<file path="config.mk">
export PLATFORM = asap7
export DESIGN_NAME = fixed_mac_pipe
export DESIGN_NICKNAME = d
export VERILOG_FILES = /design/src/rtl/fixed_mac_pipe.sv
export SDC_FILE = /design/constraint.sdc
export NUM_CORES = 1
export LEC_CHECK = 0
export BUFFER_PORTS_ARGS = -buffer_cell BUFx3_ASAP7_75t_R
export CORE_ASPECT_RATIO = 0.75
export CORE_UTILIZATION = 45
export CORNER = TC
export CTS_BUF_LIST = BUFx8_ASAP7_75t_R
export DETAILED_ROUTE_END_ITERATION = 10
export GPL_TIMING_DRIVEN = 0
export PLACE_DENSITY = 0.64
export SYNTH_ARGS = -nofsm -noshare
export SYNTH_HDL_FRONTEND = slang
export SYNTH_SLANG_ARGS = --single-unit
export TNS_END_PERCENT = 100
</file>
<file path="constraint.sdc">
# times in ps, capacitances in fF
create_clock -name clk -period 1410 [get_ports clk]
set_input_delay 282 -clock clk [delete_from_list [all_inputs] [get_ports clk]]
set_output_delay 282 -clock clk [all_outputs]
set_load 1 [all_outputs]
</file>
<file path="src/rtl/fixed_mac_pipe.sv">
// Signed fixed-point multiply-accumulate with a 2-stage valid/ready pipeline.
// S1 holds the raw full-width product; S2 accumulates, rounds and saturates to W/F.
module fixed_mac_pipe #(
  parameter int W     = 8,
  parameter int F     = 6,
  parameter int ACC_W = 20
) (
  input  logic                clk,
  input  logic                rst_n,
  input  logic                in_valid,
  output logic                in_ready,
  input  logic signed [W-1:0] a,
  input  logic signed [W-1:0] b,
  input  logic                acc_en,
  input  logic                clr,
  output logic                out_valid,
  input  logic                out_ready,
  output logic signed [W-1:0] out,
  output logic                sat,
  output logic                acc_ovf
);

  localparam logic signed [ACC_W-1:0] ACC_MAX  = {1'b0, {(ACC_W-1){1'b1}}};
  localparam logic signed [ACC_W-1:0] ACC_MIN  = {1'b1, {(ACC_W-1){1'b0}}};
  localparam logic signed [W-1:0]     OUT_MAX  = {1'b0, {(W-1){1'b1}}};
  localparam logic signed [W-1:0]     OUT_MIN  = {1'b1, {(W-1){1'b0}}};
  localparam logic signed [ACC_W:0]   RND_HALF = (ACC_W+1)'(2 ** (F-1));

  logic                      advance;

  logic                      s1_valid_reg;
  logic signed [2*W-1:0]     prod_reg;
  logic                      acc_en_reg;
  logic                      clr_reg;

  logic signed [ACC_W-1:0]   acc_reg;
  logic                      out_valid_reg;
  logic signed [W-1:0]       out_reg;
  logic                      sat_reg;
  logic                      acc_ovf_reg;

  logic signed [2*W-1:0]     prod_next;
  logic signed [ACC_W-1:0]   prod_ext;
  logic signed [ACC_W:0]     sum_wide;
  logic                      sum_clip;
  logic signed [ACC_W-1:0]   acc_next;
  logic                      acc_ovf_next;
  logic signed [ACC_W:0]     rnd_wide;
  logic signed [ACC_W:0]     shifted;
  logic                      in_range;
  logic signed [W-1:0]       out_next;
  logic                      sat_next;

  // Whole pipeline moves as one; an unconsumed result freezes everything.
  assign advance  = !out_valid_reg || out_ready;
  assign in_ready = advance;

  assign prod_next = (2*W)'(a) * (2*W)'(b);
  assign prod_ext  = ACC_W'(prod_reg);

  // One extra bit lets the sign disagreement reveal an accumulator overflow.
  assign sum_wide = (ACC_W+1)'(acc_reg) + (ACC_W+1)'(prod_ext);
  assign sum_clip = sum_wide[ACC_W] != sum_wide[ACC_W-1];

  always_comb begin
    acc_next     = prod_ext;
    acc_ovf_next = 1'b0;
    if (!clr_reg && acc_en_reg) begin
      if (sum_clip) begin
        acc_next     = sum_wide[ACC_W] ? ACC_MIN : ACC_MAX;
        acc_ovf_next = 1'b1;
      end else begin
        acc_next     = sum_wide[ACC_W-1:0];
        acc_ovf_next = acc_ovf_reg;
      end
    end
  end

  // Round half up at ACC_W+1 bits so the +half can never wrap a full-scale value.
  assign rnd_wide = (ACC_W+1)'(acc_next) + RND_HALF;
  assign shifted  = rnd_wide >>> F;
  assign in_range = (&shifted[ACC_W:W-1]) | ~(|shifted[ACC_W:W-1]);
  assign out_next = in_range ? shifted[W-1:0] : (shifted[ACC_W] ? OUT_MIN : OUT_MAX);
  assign sat_next = ~in_range;

  always_ff @(posedge clk or negedge rst_n) begin
    if (!rst_n) begin
      s1_valid_reg  <= 1'b0;
      prod_reg      <= '0;
      acc_en_reg    <= 1'b0;
      clr_reg       <= 1'b0;
      acc_reg       <= '0;
      out_valid_reg <= 1'b0;
      out_reg       <= '0;
      sat_reg       <= 1'b0;
      acc_ovf_reg   <= 1'b0;
    end else if (advance) begin
      s1_valid_reg  <= in_valid;
      prod_reg      <= prod_next;
      acc_en_reg    <= acc_en;
      clr_reg       <= clr;
      out_valid_reg <= s1_valid_reg;
      if (s1_valid_reg) begin
        acc_reg     <= acc_next;
        out_reg     <= out_next;
        sat_reg     <= sat_next;
        acc_ovf_reg <= acc_ovf_next;
      end
    end
  end

  assign out_valid = out_valid_reg;
  assign out       = out_reg;
  assign sat       = sat_reg;
  assign acc_ovf   = acc_ovf_reg;

endmodule

</file>
; ---- Yosys cells after proc, flatten, opt, wreduce, memory -nomap -nowiden
; Index checks and enable logic that the tools add are counted.
[word_totals]
reg_bits = 50
elab_cells = 32
in_bits = 22
out_inout_bits = 12
[classes]
bitwise_logic = 3
muxes = 7
n_addsub = 2
n_eq_ne = 2
n_reduce_logical = 8
n_mul = 1
[op_table]
columns = cell, n
row1 = 20-bit two-way mux, 3
row2 = 20-bit by 16-bit adder with 21-bit output, 1
row3 = "20-bit by 7-bit adder with 21-bit output, second input constant", 1
row4 = 8-bit by 8-bit multiplier with 16-bit output, 1
row5 = 8-bit two-way mux, 2
row6 = 8-bit AND reduction, 1
row7 = 8-bit OR reduction, 1
row8 = 3-bit AND reduction, 1
row9 = 1-bit logical NOT, 2
row10 = 1-bit two-way mux, 2
row11 = "2-bit inequality test, second input constant", 1
row12 = 1-bit inverter, 2
row13 = 2-bit AND reduction, 1
row14 = 1-bit logical AND, 1
row15 = 1-bit logical OR, 1
row16 = 1-bit inequality test, 1
row17 = 1-bit bitwise OR, 1

; ---- Longest topological paths before layout
; Gate-level depths: netlist of run 1.
[logic_depth]
ltp_word = 9
depth_mapped = 25
ltp_nobuf = 20

; ---- Worst setup path before layout of run 1
; Ideal clock, no wire load.
[synth_timing]
path_type = input-to-reg
startpoint = input port a[2]
endpoint = register prod_reg[14]
cell_stages = 20
n_path_buf = 1
setup_time_ps = 18.9
setup_slack_ps = 492.2
t_arrival_ps = 898.9
required_time_ps = 1391.1
cell_sequence = BUFx2 > AND2x2 > AND3x1 > FAx1 > XOR2x2 > FAx1 > NOR2x1 > FAx1 > INVx1 > FAx1 > INVx1 > FAx1 > MAJx2 > MAJx2 > MAJx2 > MAJx2 > MAJx2 > MAJx2 > XNOR2x2 > OA21x2
[synth_between]
elab_chain_cells = 1
[synth_rtl]
columns = element, line_no
row1 = start: declaration, 12  ; input logic signed [W-1:0] a,
row2 = 8-bit by 8-bit multiplier with 16-bit output, 58  ; assign prod_next = (2*W)'(a) * (2*W)'(b);
row3 = end signal: assignment, 99  ; prod_reg <= prod_next;
row4 = end: declaration, 32  ; logic signed [2*W-1:0] prod_reg;
; Every way passes these cells.
; A chain may end at the register's enable or synchronous reset.

; ---- Worst setup path after layout of run 1
[layout_timing]
startpoint = register prod_reg[2]
endpoint = register out_reg[1], in the netlist out[1]
[layout_between]
elab_chain_cells = 9
word_cells_on_any_way = 12
cone_classes = add/sub: 2 / eq/ne: 1 / mux: 5 / bitwise: 2 / reduce/logical: 2
[layout_rtl]
columns = element, line_no
row1 = 20-bit by 16-bit adder with 21-bit output, 62  ; assign sum_wide = (ACC_W+1)'(acc_reg) + (ACC_W+1)'(prod_ext);
row2 = 20-bit two-way mux or 1-bit inequality test (tied branches), "70, 63"
row3 = 20-bit two-way mux, 69  ; if (sum_clip) begin
row4 = 20-bit two-way mux *, 68  ; if (!clr_reg && acc_en_reg) begin
row5 = 20-bit by 7-bit adder with 21-bit output *, 80  ; assign rnd_wide = (ACC_W+1)'(acc_next) + RND_HALF;
row6 = 8-bit OR reduction, 82  ; assign in_range = (&shifted[ACC_W:W-1]) | ~(|shifted[ACC_W:W-1]);
row7 = 1-bit inverter, 82
row8 = 1-bit bitwise OR, 82
row9 = 8-bit two-way mux *, 83  ; assign out_next = in_range ? shifted[W-1:0] : (shifted[ACC_W] ? OUT_MIN : OUT_MAX);
row10 = end signal: assignment, 105  ; out_reg <= out_next;
row11 = end: declaration, 38  ; logic signed [W-1:0] out_reg;
; Every way passes the cells marked *; elsewhere a longest branch is shown, timed or not.

==> flow_metrics.env, run 1 <==
export IMPL_io_buffer_count=25
export IMPL_clk_latency_ps=53
export IMPL_cts_root_buf="BUFx8"
export IMPL_route_antenna_remaining_nets=0
export IMPL_cp_required_ps=1443
export IMPL_cts_resized=0
export IMPL_p_per_area_mw_per_mm2=5640
export IMPL_critPathLaunchType="register"
export IMPL_async_flop_share_pct=100
export IMPL_dpl_hpwl_um=1610
export IMPL_end_kind="register"
export IMPL_wl_m4_um=191
export IMPL_routed_wl_um=2020
export IMPL_tns_ps=0
export IMPL_vias_per_cell=7.46
export IMPL_m2Wirelength_um=919
export IMPL_placed_area_sq_um=105
export IMPL_vias=7031
export IMPL_synth_common_cells="100 x INVx1, 81 x AND2x2, 54 x NAND2x1"
export IMPL_p_leak_uw=0.0718
export IMPL_num_rows=46
export IMPL_clock_skew_ps=4.88
export IMPL_status="complete, no violations"
export IMPL_fin_crit_sh_pct=69.0
export IMPL_timing_worst_setup_path_type="reg -> reg"
export IMPL_overflow=0
export IMPL_period_minus_slack_ps=973
export IMPL_drc=0
export IMPL_cts_tree="built"
export IMPL_yosys_warnings=1
export IMPL_postCtsSetupRepairBufs=0
export IMPL_dieArea_sq_um=281
export IMPL_slew_viol_final=0
export IMPL_drive_above_1_share_pct=42.7
export IMPL_grt_pass1_vias=6204
export IMPL_yosysMostFrequentCell="INVx1"
export IMPL_diodes=0
export IMPL_cts_sinks=50
export IMPL_core_sq_um=211
export IMPL_grt_pass1_wl_um=3210
export IMPL_fmax_mhz=1030
export IMPL_start_util_pct=46.4
export IMPL_clk_pin_slew_ps=22
export IMPL_vdd_drop_max_mv=1.33
export IMPL_crit_arrival_ps=1005
export IMPL_drtPass1Iterations=4
export IMPL_worst_slew_pin_slew_ps=183
export IMPL_ys_seq_area_share_pct=19.4
export IMPL_hold_class="reg -> reg"
export IMPL_wl_m3_um=870
export IMPL_cts_made_buffers=5
export IMPL_cap_violations=0
export IMPL_grt_max_degree=51
export IMPL_path_max_fanout=10
export IMPL_cts_hold_buf=0
export IMPL_hold_viol=0
export IMPL_setup_viol=0
export IMPL_h_tree_depth=2
export IMPL_yosys_area_top_type="DFFASRHQNx1"
export IMPL_wl_per_cell_um=2.14
export IMPL_synth_area_sq_um=97.7
export IMPL_syn_to_final_growth_pct=8.26
export IMPL_ys_seq_elements=50
export IMPL_synthTopCellsByArea="DFFASRHQNx1 19%, FAx1 11%, AND2x2 7.3%"
export IMPL_ys_flop_type="DFFASRHQNx1"
export IMPL_hold_slack_ps=65.5
export IMPL_gp_congestion=0.594
export IMPL_largest_reg_flops=20
export IMPL_synth_area_per_cell_sq_um=0.127
export IMPL_dr_first_iter_drc_count=223
export IMPL_clock_path_buffers=2
export IMPL_synth_distinct_cells=42
export IMPL_final_nets=924
export IMPL_die_w_um=19.0
export IMPL_rsz0062_at_grt="false"
export IMPL_synth_cells=770
export IMPL_final_cell_area_sq_um=106
export IMPL_track_usage_pct=9.00
export IMPL_netlist_area_leader_share_pct=19.4
export IMPL_ios=34
export IMPL_fp_dieH_um=14.8
export IMPL_max_slew_margin_rel_pct=42.9
==> layout make-up <==
type / instances / area (sq um)
buffer: 51 / 4.11
clock buffer: 5 / 0.875
clock inverter: 2 / 0.175
fill: 1148 / 105
inverter: 100 / 4.37
multi-input combinational: 568 / 70.2
sequential: 50 / 19.0
tap: 92 / 2.68
tie: 50 / 2.19
timing repair buffer: 25 / 2.19
==> logic make-up (layout without fill, tap and decap cells) <==
family / Yosys count / after routing / synth area share [%]
flip-flops: 50 / 50 / 19.4
other: 1 / 50 / 0.0448
AND/OR/NAND/NOR: 253 / 253 / 23.7
XOR/XNOR: 79 / 79 / 13.0
buffers and inverters: 151 / 183 / 8.69
adder cells (fa/ha/maj): 71 / 71 / 13.3
AO/OA/AOI/OAI: 165 / 165 / 21.8
==> report_power, final <==
part           switching (uW)  leakage (uW)  total [uW]  internal [uW]
clock network            15.0       0.00140        27.9           12.9
logic                     242        0.0612         479            237
registers                18.4       0.00915        89.2           70.8
==> worst paths after layout <==
kind	start	end	slack (ps)	cells after the start
worst max-delay path	prod_reg[2]$_DFFE_PN0P_	out[1]$_DFFE_PN0P_	437	22
worst min-delay path	acc_reg[1]$_DFFE_PN0P_	acc_reg[1]$_DFFE_PN0P_	65	1
worst max register to register	prod_reg[2]$_DFFE_PN0P_	out[1]$_DFFE_PN0P_	437	22
worst min register to register	acc_reg[1]$_DFFE_PN0P_	acc_reg[1]$_DFFE_PN0P_	65	1
max in group asynchronous	rst_n	acc_reg[7]$_DFFE_PN0P_	1118	1
min in group asynchronous	rst_n	acc_reg[12]$_DFFE_PN0P_	251	1
==> cells in the final DEF, fill, tap and decap left out, drive strengths merged <==
| cell type | instances |
|---|---|
| AND2 | 81 |
| AND3 | 21 |
| AND4 | 17 |
| AND5 | 3 |
| AO21 | 24 |
| AO211 | 6 |
| AO22 | 3 |
| AO221 | 4 |
| AO31 | 2 |
| AO32 | 1 |
| AOI21 | 12 |
| AOI211 | 6 |
| AOI22 | 8 |
| AOI221 | 9 |
| BUF | 81 |
| DFFASRHQN | 50 |
| FA | 51 |
| INV | 102 |
| MAJ | 20 |
| NAND2 | 54 |
| NAND3 | 3 |
| NOR2 | 18 |
| NOR3 | 4 |
| OA21 | 42 |
| OA211 | 18 |
| OA22 | 4 |
| OA222 | 2 |
| OA31 | 5 |
| OAI21 | 14 |
| OAI22 | 5 |
| OR2 | 24 |
| OR3 | 19 |
| OR4 | 8 |
| OR5 | 1 |
| TIEHI | 50 |
| XNOR2 | 45 |
| XOR2 | 34 |
==> through the flow <==
stage / total power (uW) / std cells / utilization (%) / worst slack, ps
after detailed placement: 567 / 936 / 49.7 / 427
final: 596 / 943 / 50.2 / 437
after global placement: 565 / 936 / 49.7 / 430
after floorplan: 513 / 819 / - / 492
after global routing: 621 / 943 / 50.2 / 419
after CTS: 596 / 943 / 50.2 / 455
==> routing by layer <==
metal	GRT usage (%)	up-vias
M1	-	2546
M2	25.4	4011
M3	15.6	436
M4	1.32	36
M5	1.47	2
M6	0	0
M7	0	-
==> worst max-delay path, stage by stage (launching register included) <==
cell         delay, ps
DFFASRHQNx1         82
OA222x2             47
OR5x1               46
BUFx2               31
AO22x2              38
OAI21x1             28
AOI21x1             17
OR4x1               39
AO21x1              24
OAI21x1             12
FAx1               139
NAND2x1             70
AND3x1              56
BUFx2               48
AND2x2              32
AO211x2             30
AND3x1              41
AND3x1              41
AND4x1              36
OAI22x1             20
AO21x1              28
BUFx6f              21
AOI221x1            15
Power figures use the tool's default switching activity.
==> run 2, diff against run 1 <==
==> constraint.sdc (replaced) <==
# times in ps, capacitances in fF
create_clock -name clk -period 900 [get_ports clk]
set_input_delay 180 -clock clk [delete_from_list [all_inputs] [get_ports clk]]
set_output_delay 180 -clock clk [all_outputs]
set_load 1 [all_outputs]
==> flow_metrics.env, run 2 (synthesis results as in run 1) <==
export IMPL_status="complete, no violations"
export IMPL_path_max_fanout=10
export IMPL_h_tree_depth=2
export IMPL_timing_worst_setup_path_type="reg -> reg"
export IMPL_largest_reg_flops=20
export IMPL_crit_arrival_ps=887
export IMPL_fin_crit_sh_pct=94.8
export IMPL_diodes=0
export IMPL_vias=7093
export IMPL_r2r_cells=23
export IMPL_final_cell_area_sq_um=106
export IMPL_routed_wl_um=2030
export IMPL_dr_first_iter_drc_count=241
export IMPL_cp_top_family="simple AND/OR/NAND/NOR gates"
export IMPL_track_usage_pct=9.01
export IMPL_critPathLaunchType="register"
export IMPL_rrSetupSlack_ps=47
export IMPL_hold_class="reg -> reg"
export IMPL_cap_violations=0
export IMPL_start_util_pct=46.4
export IMPL_final_nets=926
export IMPL_worst_slew_pin_slew_ps=171
export IMPL_period_minus_slack_ps=853
export IMPL_fmax_mhz=1170
export IMPL_core_sq_um=211
export IMPL_grt_pass1_vias=6212
export IMPL_setup_viol=0
export IMPL_cts_made_buffers=5
export IMPL_cp_slowest_stage_delay_ps=82
export IMPL_die_w_um=19.0
export IMPL_p_per_area_mw_per_mm2=8890
export IMPL_vias_per_cell=7.51
export IMPL_crit_end="out[1]$_DFFE_PN0P_"
export IMPL_cp_cell_sequence="OA222x2 -> OR5x1 -> BUFx2 -> AO22x2 -> OAI21x1 -> AOI21x1 -> OR4x1 -> AO21x1 -> OAI21x1 -> FAx1 -> BUFx3 -> NAND2x1 -> AND3x1 -> BUFx2 -> AND2x2 -> AO211x2 -> AND3x1 -> AND3x1 -> AND4x1 -> OAI22x1 -> AO21x1 -> BUFx6f -> AOI221x1"
export IMPL_clock_path_buffers=2
export IMPL_finalPower_uw=941
export IMPL_rsz0062_at_grt="false"
export IMPL_wl_m3_um=878
export IMPL_end_kind="register"
export IMPL_route_antenna_remaining_nets=0
export IMPL_cts_tree="built"
export IMPL_final_cell_mix="100 x INVx1, 81 x AND2x2, 54 x NAND2x1"
export IMPL_vdd_drop_max_mv=2.16
export IMPL_num_rows=46
export IMPL_dpl_hpwl_um=1610
export IMPL_m2Wirelength_um=934
export IMPL_clk_latency_ps=53
export IMPL_p_leak_uw=0.0720
export IMPL_clk_pin_slew_ps=23
export IMPL_wl_per_cell_um=2.15
export IMPL_crit_path_frequent_cell="AND3x1"
export IMPL_cts_sinks=50
export IMPL_overflow=0
export IMPL_tns_ps=0
export IMPL_placed_area_sq_um=105
export IMPL_ios=34
export IMPL_syn_to_final_growth_pct=8.43
export IMPL_fp_dieH_um=14.8
export IMPL_io_buffer_count=25
export IMPL_cp_buffers_inverters=4
export IMPL_cts_root_buf="BUFx8"
export IMPL_drive_above_1_share_pct=42.8
export IMPL_r2r_start="prod_reg[2]$_DFFE_PN0P_"
export IMPL_max_slew_margin_rel_pct=46.6
export IMPL_wl_m4_um=187
export IMPL_final_common_cell="INVx1"
export IMPL_path_depth=23
export IMPL_clock_skew_ps=4.93
export IMPL_drtPass1Iterations=4
export IMPL_hold_viol=0
export IMPL_grt_pass1_wl_um=3220
export IMPL_cts_hold_buf=0
export IMPL_slowest_stage="DFFASRHQNx1"
export IMPL_drc=0
export IMPL_cp_required_ps=934
export IMPL_gp_congestion=0.594
export IMPL_r2r_end="out[1]$_DFFE_PN0P_"
export IMPL_slew_viol_final=0
export IMPL_grt_max_degree=51
export IMPL_crit_path_start="prod_reg[2]$_DFFE_PN0P_"
export IMPL_cts_resized=0
export IMPL_dieArea_sq_um=281
-- run 2: area by class of cell --
class | instances | area, sq um
Clock buffer | 5 | 0.875
Inverter | 100 | 4.37
Timing Repair Buffer | 27 | 2.36
Fill cell | 1146 | 105
Tap cell | 92 | 2.68
Buffer | 51 | 4.11
Clock inverter | 2 | 0.175
Tie cell | 50 | 2.19
Sequential cell | 50 | 19.0
Multi-Input combinational cell | 568 | 70.2
-- run 2: worst min path at each step --
stage	end	startpoint	cells past startpoint	slack, ps
after floorplan	acc_reg[1]$_DFFE_PN0P_	acc_reg[1]$_DFFE_PN0P_	1	62
after global placement	acc_reg[1]$_DFFE_PN0P_	acc_reg[1]$_DFFE_PN0P_	1	65
after detailed placement	acc_reg[1]$_DFFE_PN0P_	acc_reg[1]$_DFFE_PN0P_	1	66
after CTS	acc_reg[1]$_DFFE_PN0P_	acc_reg[1]$_DFFE_PN0P_	1	65
after global routing	out[0]$_DFFE_PN0P_	out[0]$_DFFE_PN0P_	1	69
final	acc_reg[1]$_DFFE_PN0P_	acc_reg[1]$_DFFE_PN0P_	1	65
-- run 2: power by group --
group	leakage, uW	internal [uW]	switching (uW)
Sequential	0.00915	111	28.7
Clock	0.00140	20.1	23.7
Combinational	0.0615	377	381
-- run 2: through the flow --
stage / utilization, % / instances / setup slack [ps] / hold WS (ps)
2_1_floorplan: - / 819 / 46.6 / 61.8
3_3_place_gp: 49.7 / 936 / -51.6 / 64.6
6_report: 50.3 / 945 / 46.5 / 65.4
5_1_grt: 50.3 / 945 / 25.8 / 69.3
3_5_place_dp: 49.7 / 936 / -55.2 / 65.5
4_1_cts: 50.3 / 945 / 57.0 / 65.1
-- run 2: layer usage --
metal	vias to the layer above	track usage, %	part of all wire (%)
M2	4074	25.5	46
M4	36	1.32	9.2
M1	2551	-	-
M5	2	1.47	1.6
M6	0	0	0
M7	-	0	0
M3	430	15.6	43
-- run 2: timing repair --
item / 4_1_cts / 5_1_grt
setup buffers: 2 / 0
endpoints found under the setup margin: 8 / 0
hold endpoints to repair: 0 / 0
-- run 2: worst reg2reg max path, stage by stage, from the launching register on --
cell and delay, ps:
DFFASRHQNx1 82, OA222x2 48, OR5x1 47, BUFx2 31
AO22x2 39, OAI21x1 29, AOI21x1 17, OR4x1 39
AO21x1 24, OAI21x1 12, FAx1 45, BUFx3 26
NAND2x1 24, AND3x1 52, BUFx2 49, AND2x2 33
AO211x2 30, AND3x1 42, AND3x1 42, AND4x1 36
OAI22x1 20, AO21x1 29, BUFx6f 21, AOI221x1 16
==> run 3, diff against run 2 <==
--- a/config.mk
+++ b/config.mk
@@ -13,6 +13,7 @@
 export DETAILED_ROUTE_END_ITERATION = 10
 export GPL_TIMING_DRIVEN = 0
 export PLACE_DENSITY = 0.64
+export RECOVER_POWER = 100
 export SYNTH_ARGS = -nofsm -noshare
 export SYNTH_HDL_FRONTEND = slang
 export SYNTH_SLANG_ARGS = --single-unit
==> flow_metrics.env, run 3 (synthesis results as in run 1) <==
export IMPL_vias=7097
export IMPL_cts_root_buf="BUFx8"
export IMPL_pre_cts_ws_ps=-55.2
export IMPL_io_buffer_count=25
export IMPL_final_cell_mix="100 x INVx1, 81 x AND2x2, 61 x BUFx2"
export IMPL_timing_worst_setup_path_type="reg -> reg"
export IMPL_postCtsSetupRepairBufs=2
export IMPL_tns_ps=0
export IMPL_grt_pass1_wl_um=3220
export IMPL_routed_wl_um=2030
export IMPL_multi_input_area_sq_um=70.2
export IMPL_clk_latency_ps=53
export IMPL_grt_max_degree=51
export IMPL_setup_viol=0
export IMPL_fmax_mhz=1160
export IMPL_cts_sinks=50
export IMPL_clk_pin_slew_ps=23
export IMPL_cts_tree="built"
export IMPL_period_minus_slack_ps=865
export IMPL_fp_dieH_um=14.8
export IMPL_cts_made_buffers=5
export IMPL_hold_class="reg -> reg"
export IMPL_track_usage_pct=9.01
export IMPL_worst_slack_ps=35.2
export IMPL_route_antenna_remaining_nets=0
export IMPL_path_max_fanout=10
export IMPL_drive_above_1_share_pct=42.7
export IMPL_slew_viol_final=0
export IMPL_cts_hold_buf=0
export IMPL_core_sq_um=211
export IMPL_num_rows=46
export IMPL_p_per_area_mw_per_mm2=8850
export IMPL_clock_path_buffers=2
export IMPL_ios=34
export IMPL_status="complete, no violations"
export IMPL_worst_slew_pin_slew_ps=241
export IMPL_rrSetupSlack_ps=35
export IMPL_max_slew_margin_rel_pct=24.7
export IMPL_wl_per_cell_um=2.15
export IMPL_end_kind="register"
export IMPL_fillers=1148
export IMPL_syn_to_final_growth_pct=8.17
export IMPL_dieArea_sq_um=281
export IMPL_rsz0062_at_grt="false"
export IMPL_dpl_hpwl_um=1610
export IMPL_crit_arrival_ps=899
export IMPL_cp_required_ps=934
export IMPL_overflow=0
export IMPL_fin_crit_sh_pct=96.1
export IMPL_final_nets=926
export IMPL_ff_latch_area_sq_um=19.0
export IMPL_gp_congestion=0.594
export IMPL_h_tree_depth=2
export IMPL_drtPass1Iterations=4
export IMPL_hold_viol=0
export IMPL_vias_per_cell=7.51
export IMPL_hold_slack_ps=65.4
export IMPL_largest_reg_flops=20
export IMPL_vdd_drop_max_mv=2.12
export IMPL_die_w_um=19.0
export IMPL_diodes=0
export IMPL_cap_violations=0
export IMPL_cts_resized=0
export IMPL_clock_skew_ps=4.94
export IMPL_dr_first_iter_drc_count=246
export IMPL_p_leak_uw=0.0713
export IMPL_drc=0
export IMPL_grt_pass1_vias=6212
export IMPL_final_common_cell="INVx1"
export IMPL_critPathLaunchType="register"
export IMPL_start_util_pct=46.4
-- run 3: cell count changes in the layout (fill, tap and decap cells not counted) --
cell and change:
AO22x1 +1, AO22x2 -1, BUFx2 +17, BUFx3 -17
-- run 3: critical path, stage by stage (launching register included) --
cell and delay (ps):
DFFASRHQNx1 82, OA222x2 48, OR5x1 46, BUFx2 31, AO22x1 44, OAI21x1 33
AOI21x1 17, OR4x1 39, AO21x1 24, OAI21x1 12, FAx1 43, BUFx2 28
NAND2x1 25, AND3x1 52, BUFx2 47, AND2x2 32, AO211x2 30, AND3x1 42
AND3x1 41, AND4x1 36, OAI22x1 20, AO21x1 28, BUFx6f 21, AOI221x1 15
-- run 3: layer usage --
metal,global-route usage [%],wire (um),part of all wire [%]
M2,25.5,935,46
M7,0,0,0
M3,15.6,879,43
M4,1.32,187,9.2
M5,1.47,31,1.5
M6,0,0,0
-- run 3: worst paths after layout --
| check | startpoint | endpoint | cells past startpoint |
|---|---|---|---|
| min reg2reg | acc_reg[1]$_DFFE_PN0P_ | acc_reg[1]$_DFFE_PN0P_ | 1 |
| min in group asynchronous | rst_n | acc_reg[12]$_DFFE_PN0P_ | 1 |
| max reg2reg | prod_reg[2]$_DFFE_PN0P_ | out[1]$_DFFE_PN0P_ | 23 |
| max | prod_reg[2]$_DFFE_PN0P_ | out[1]$_DFFE_PN0P_ | 23 |
| max in group asynchronous | rst_n | acc_reg[7]$_DFFE_PN0P_ | 1 |
| min | acc_reg[1]$_DFFE_PN0P_ | acc_reg[1]$_DFFE_PN0P_ | 1 |
-- run 3: metrics by stage --
stage | area [sq um] | instances | power (uW) | utilization, %
2_1_floorplan | 99.8 | 819 | 804 | -
3_3_place_gp | 105 | 936 | 885 | 49.7
3_5_place_dp | 105 | 936 | 888 | 49.7
4_1_cts | 106 | 945 | 940 | 50.3
5_1_grt | 106 | 945 | 973 | 50.2
6_report | 106 | 945 | 935 | 50.2
-- run 3: layout make-up --
class / instances / area share, %
Clock inverter: 2 / 0.166
Tie cell: 50 / 2.07
Tap cell: 92 / 2.54
Inverter: 100 / 4.14
Buffer: 51 / 3.89
Sequential cell: 50 / 17.9
Clock buffer: 5 / 0.828
Multi-Input combinational cell: 568 / 66.4
Timing Repair Buffer: 27 / 2.00
-- run 3: where the power goes --
group / internal (uW) / total [uW] / switching [uW]
Sequential: 111 / 140 / 28.7
Clock: 20.1 / 43.9 / 23.7
Combinational: 372 / 752 / 380
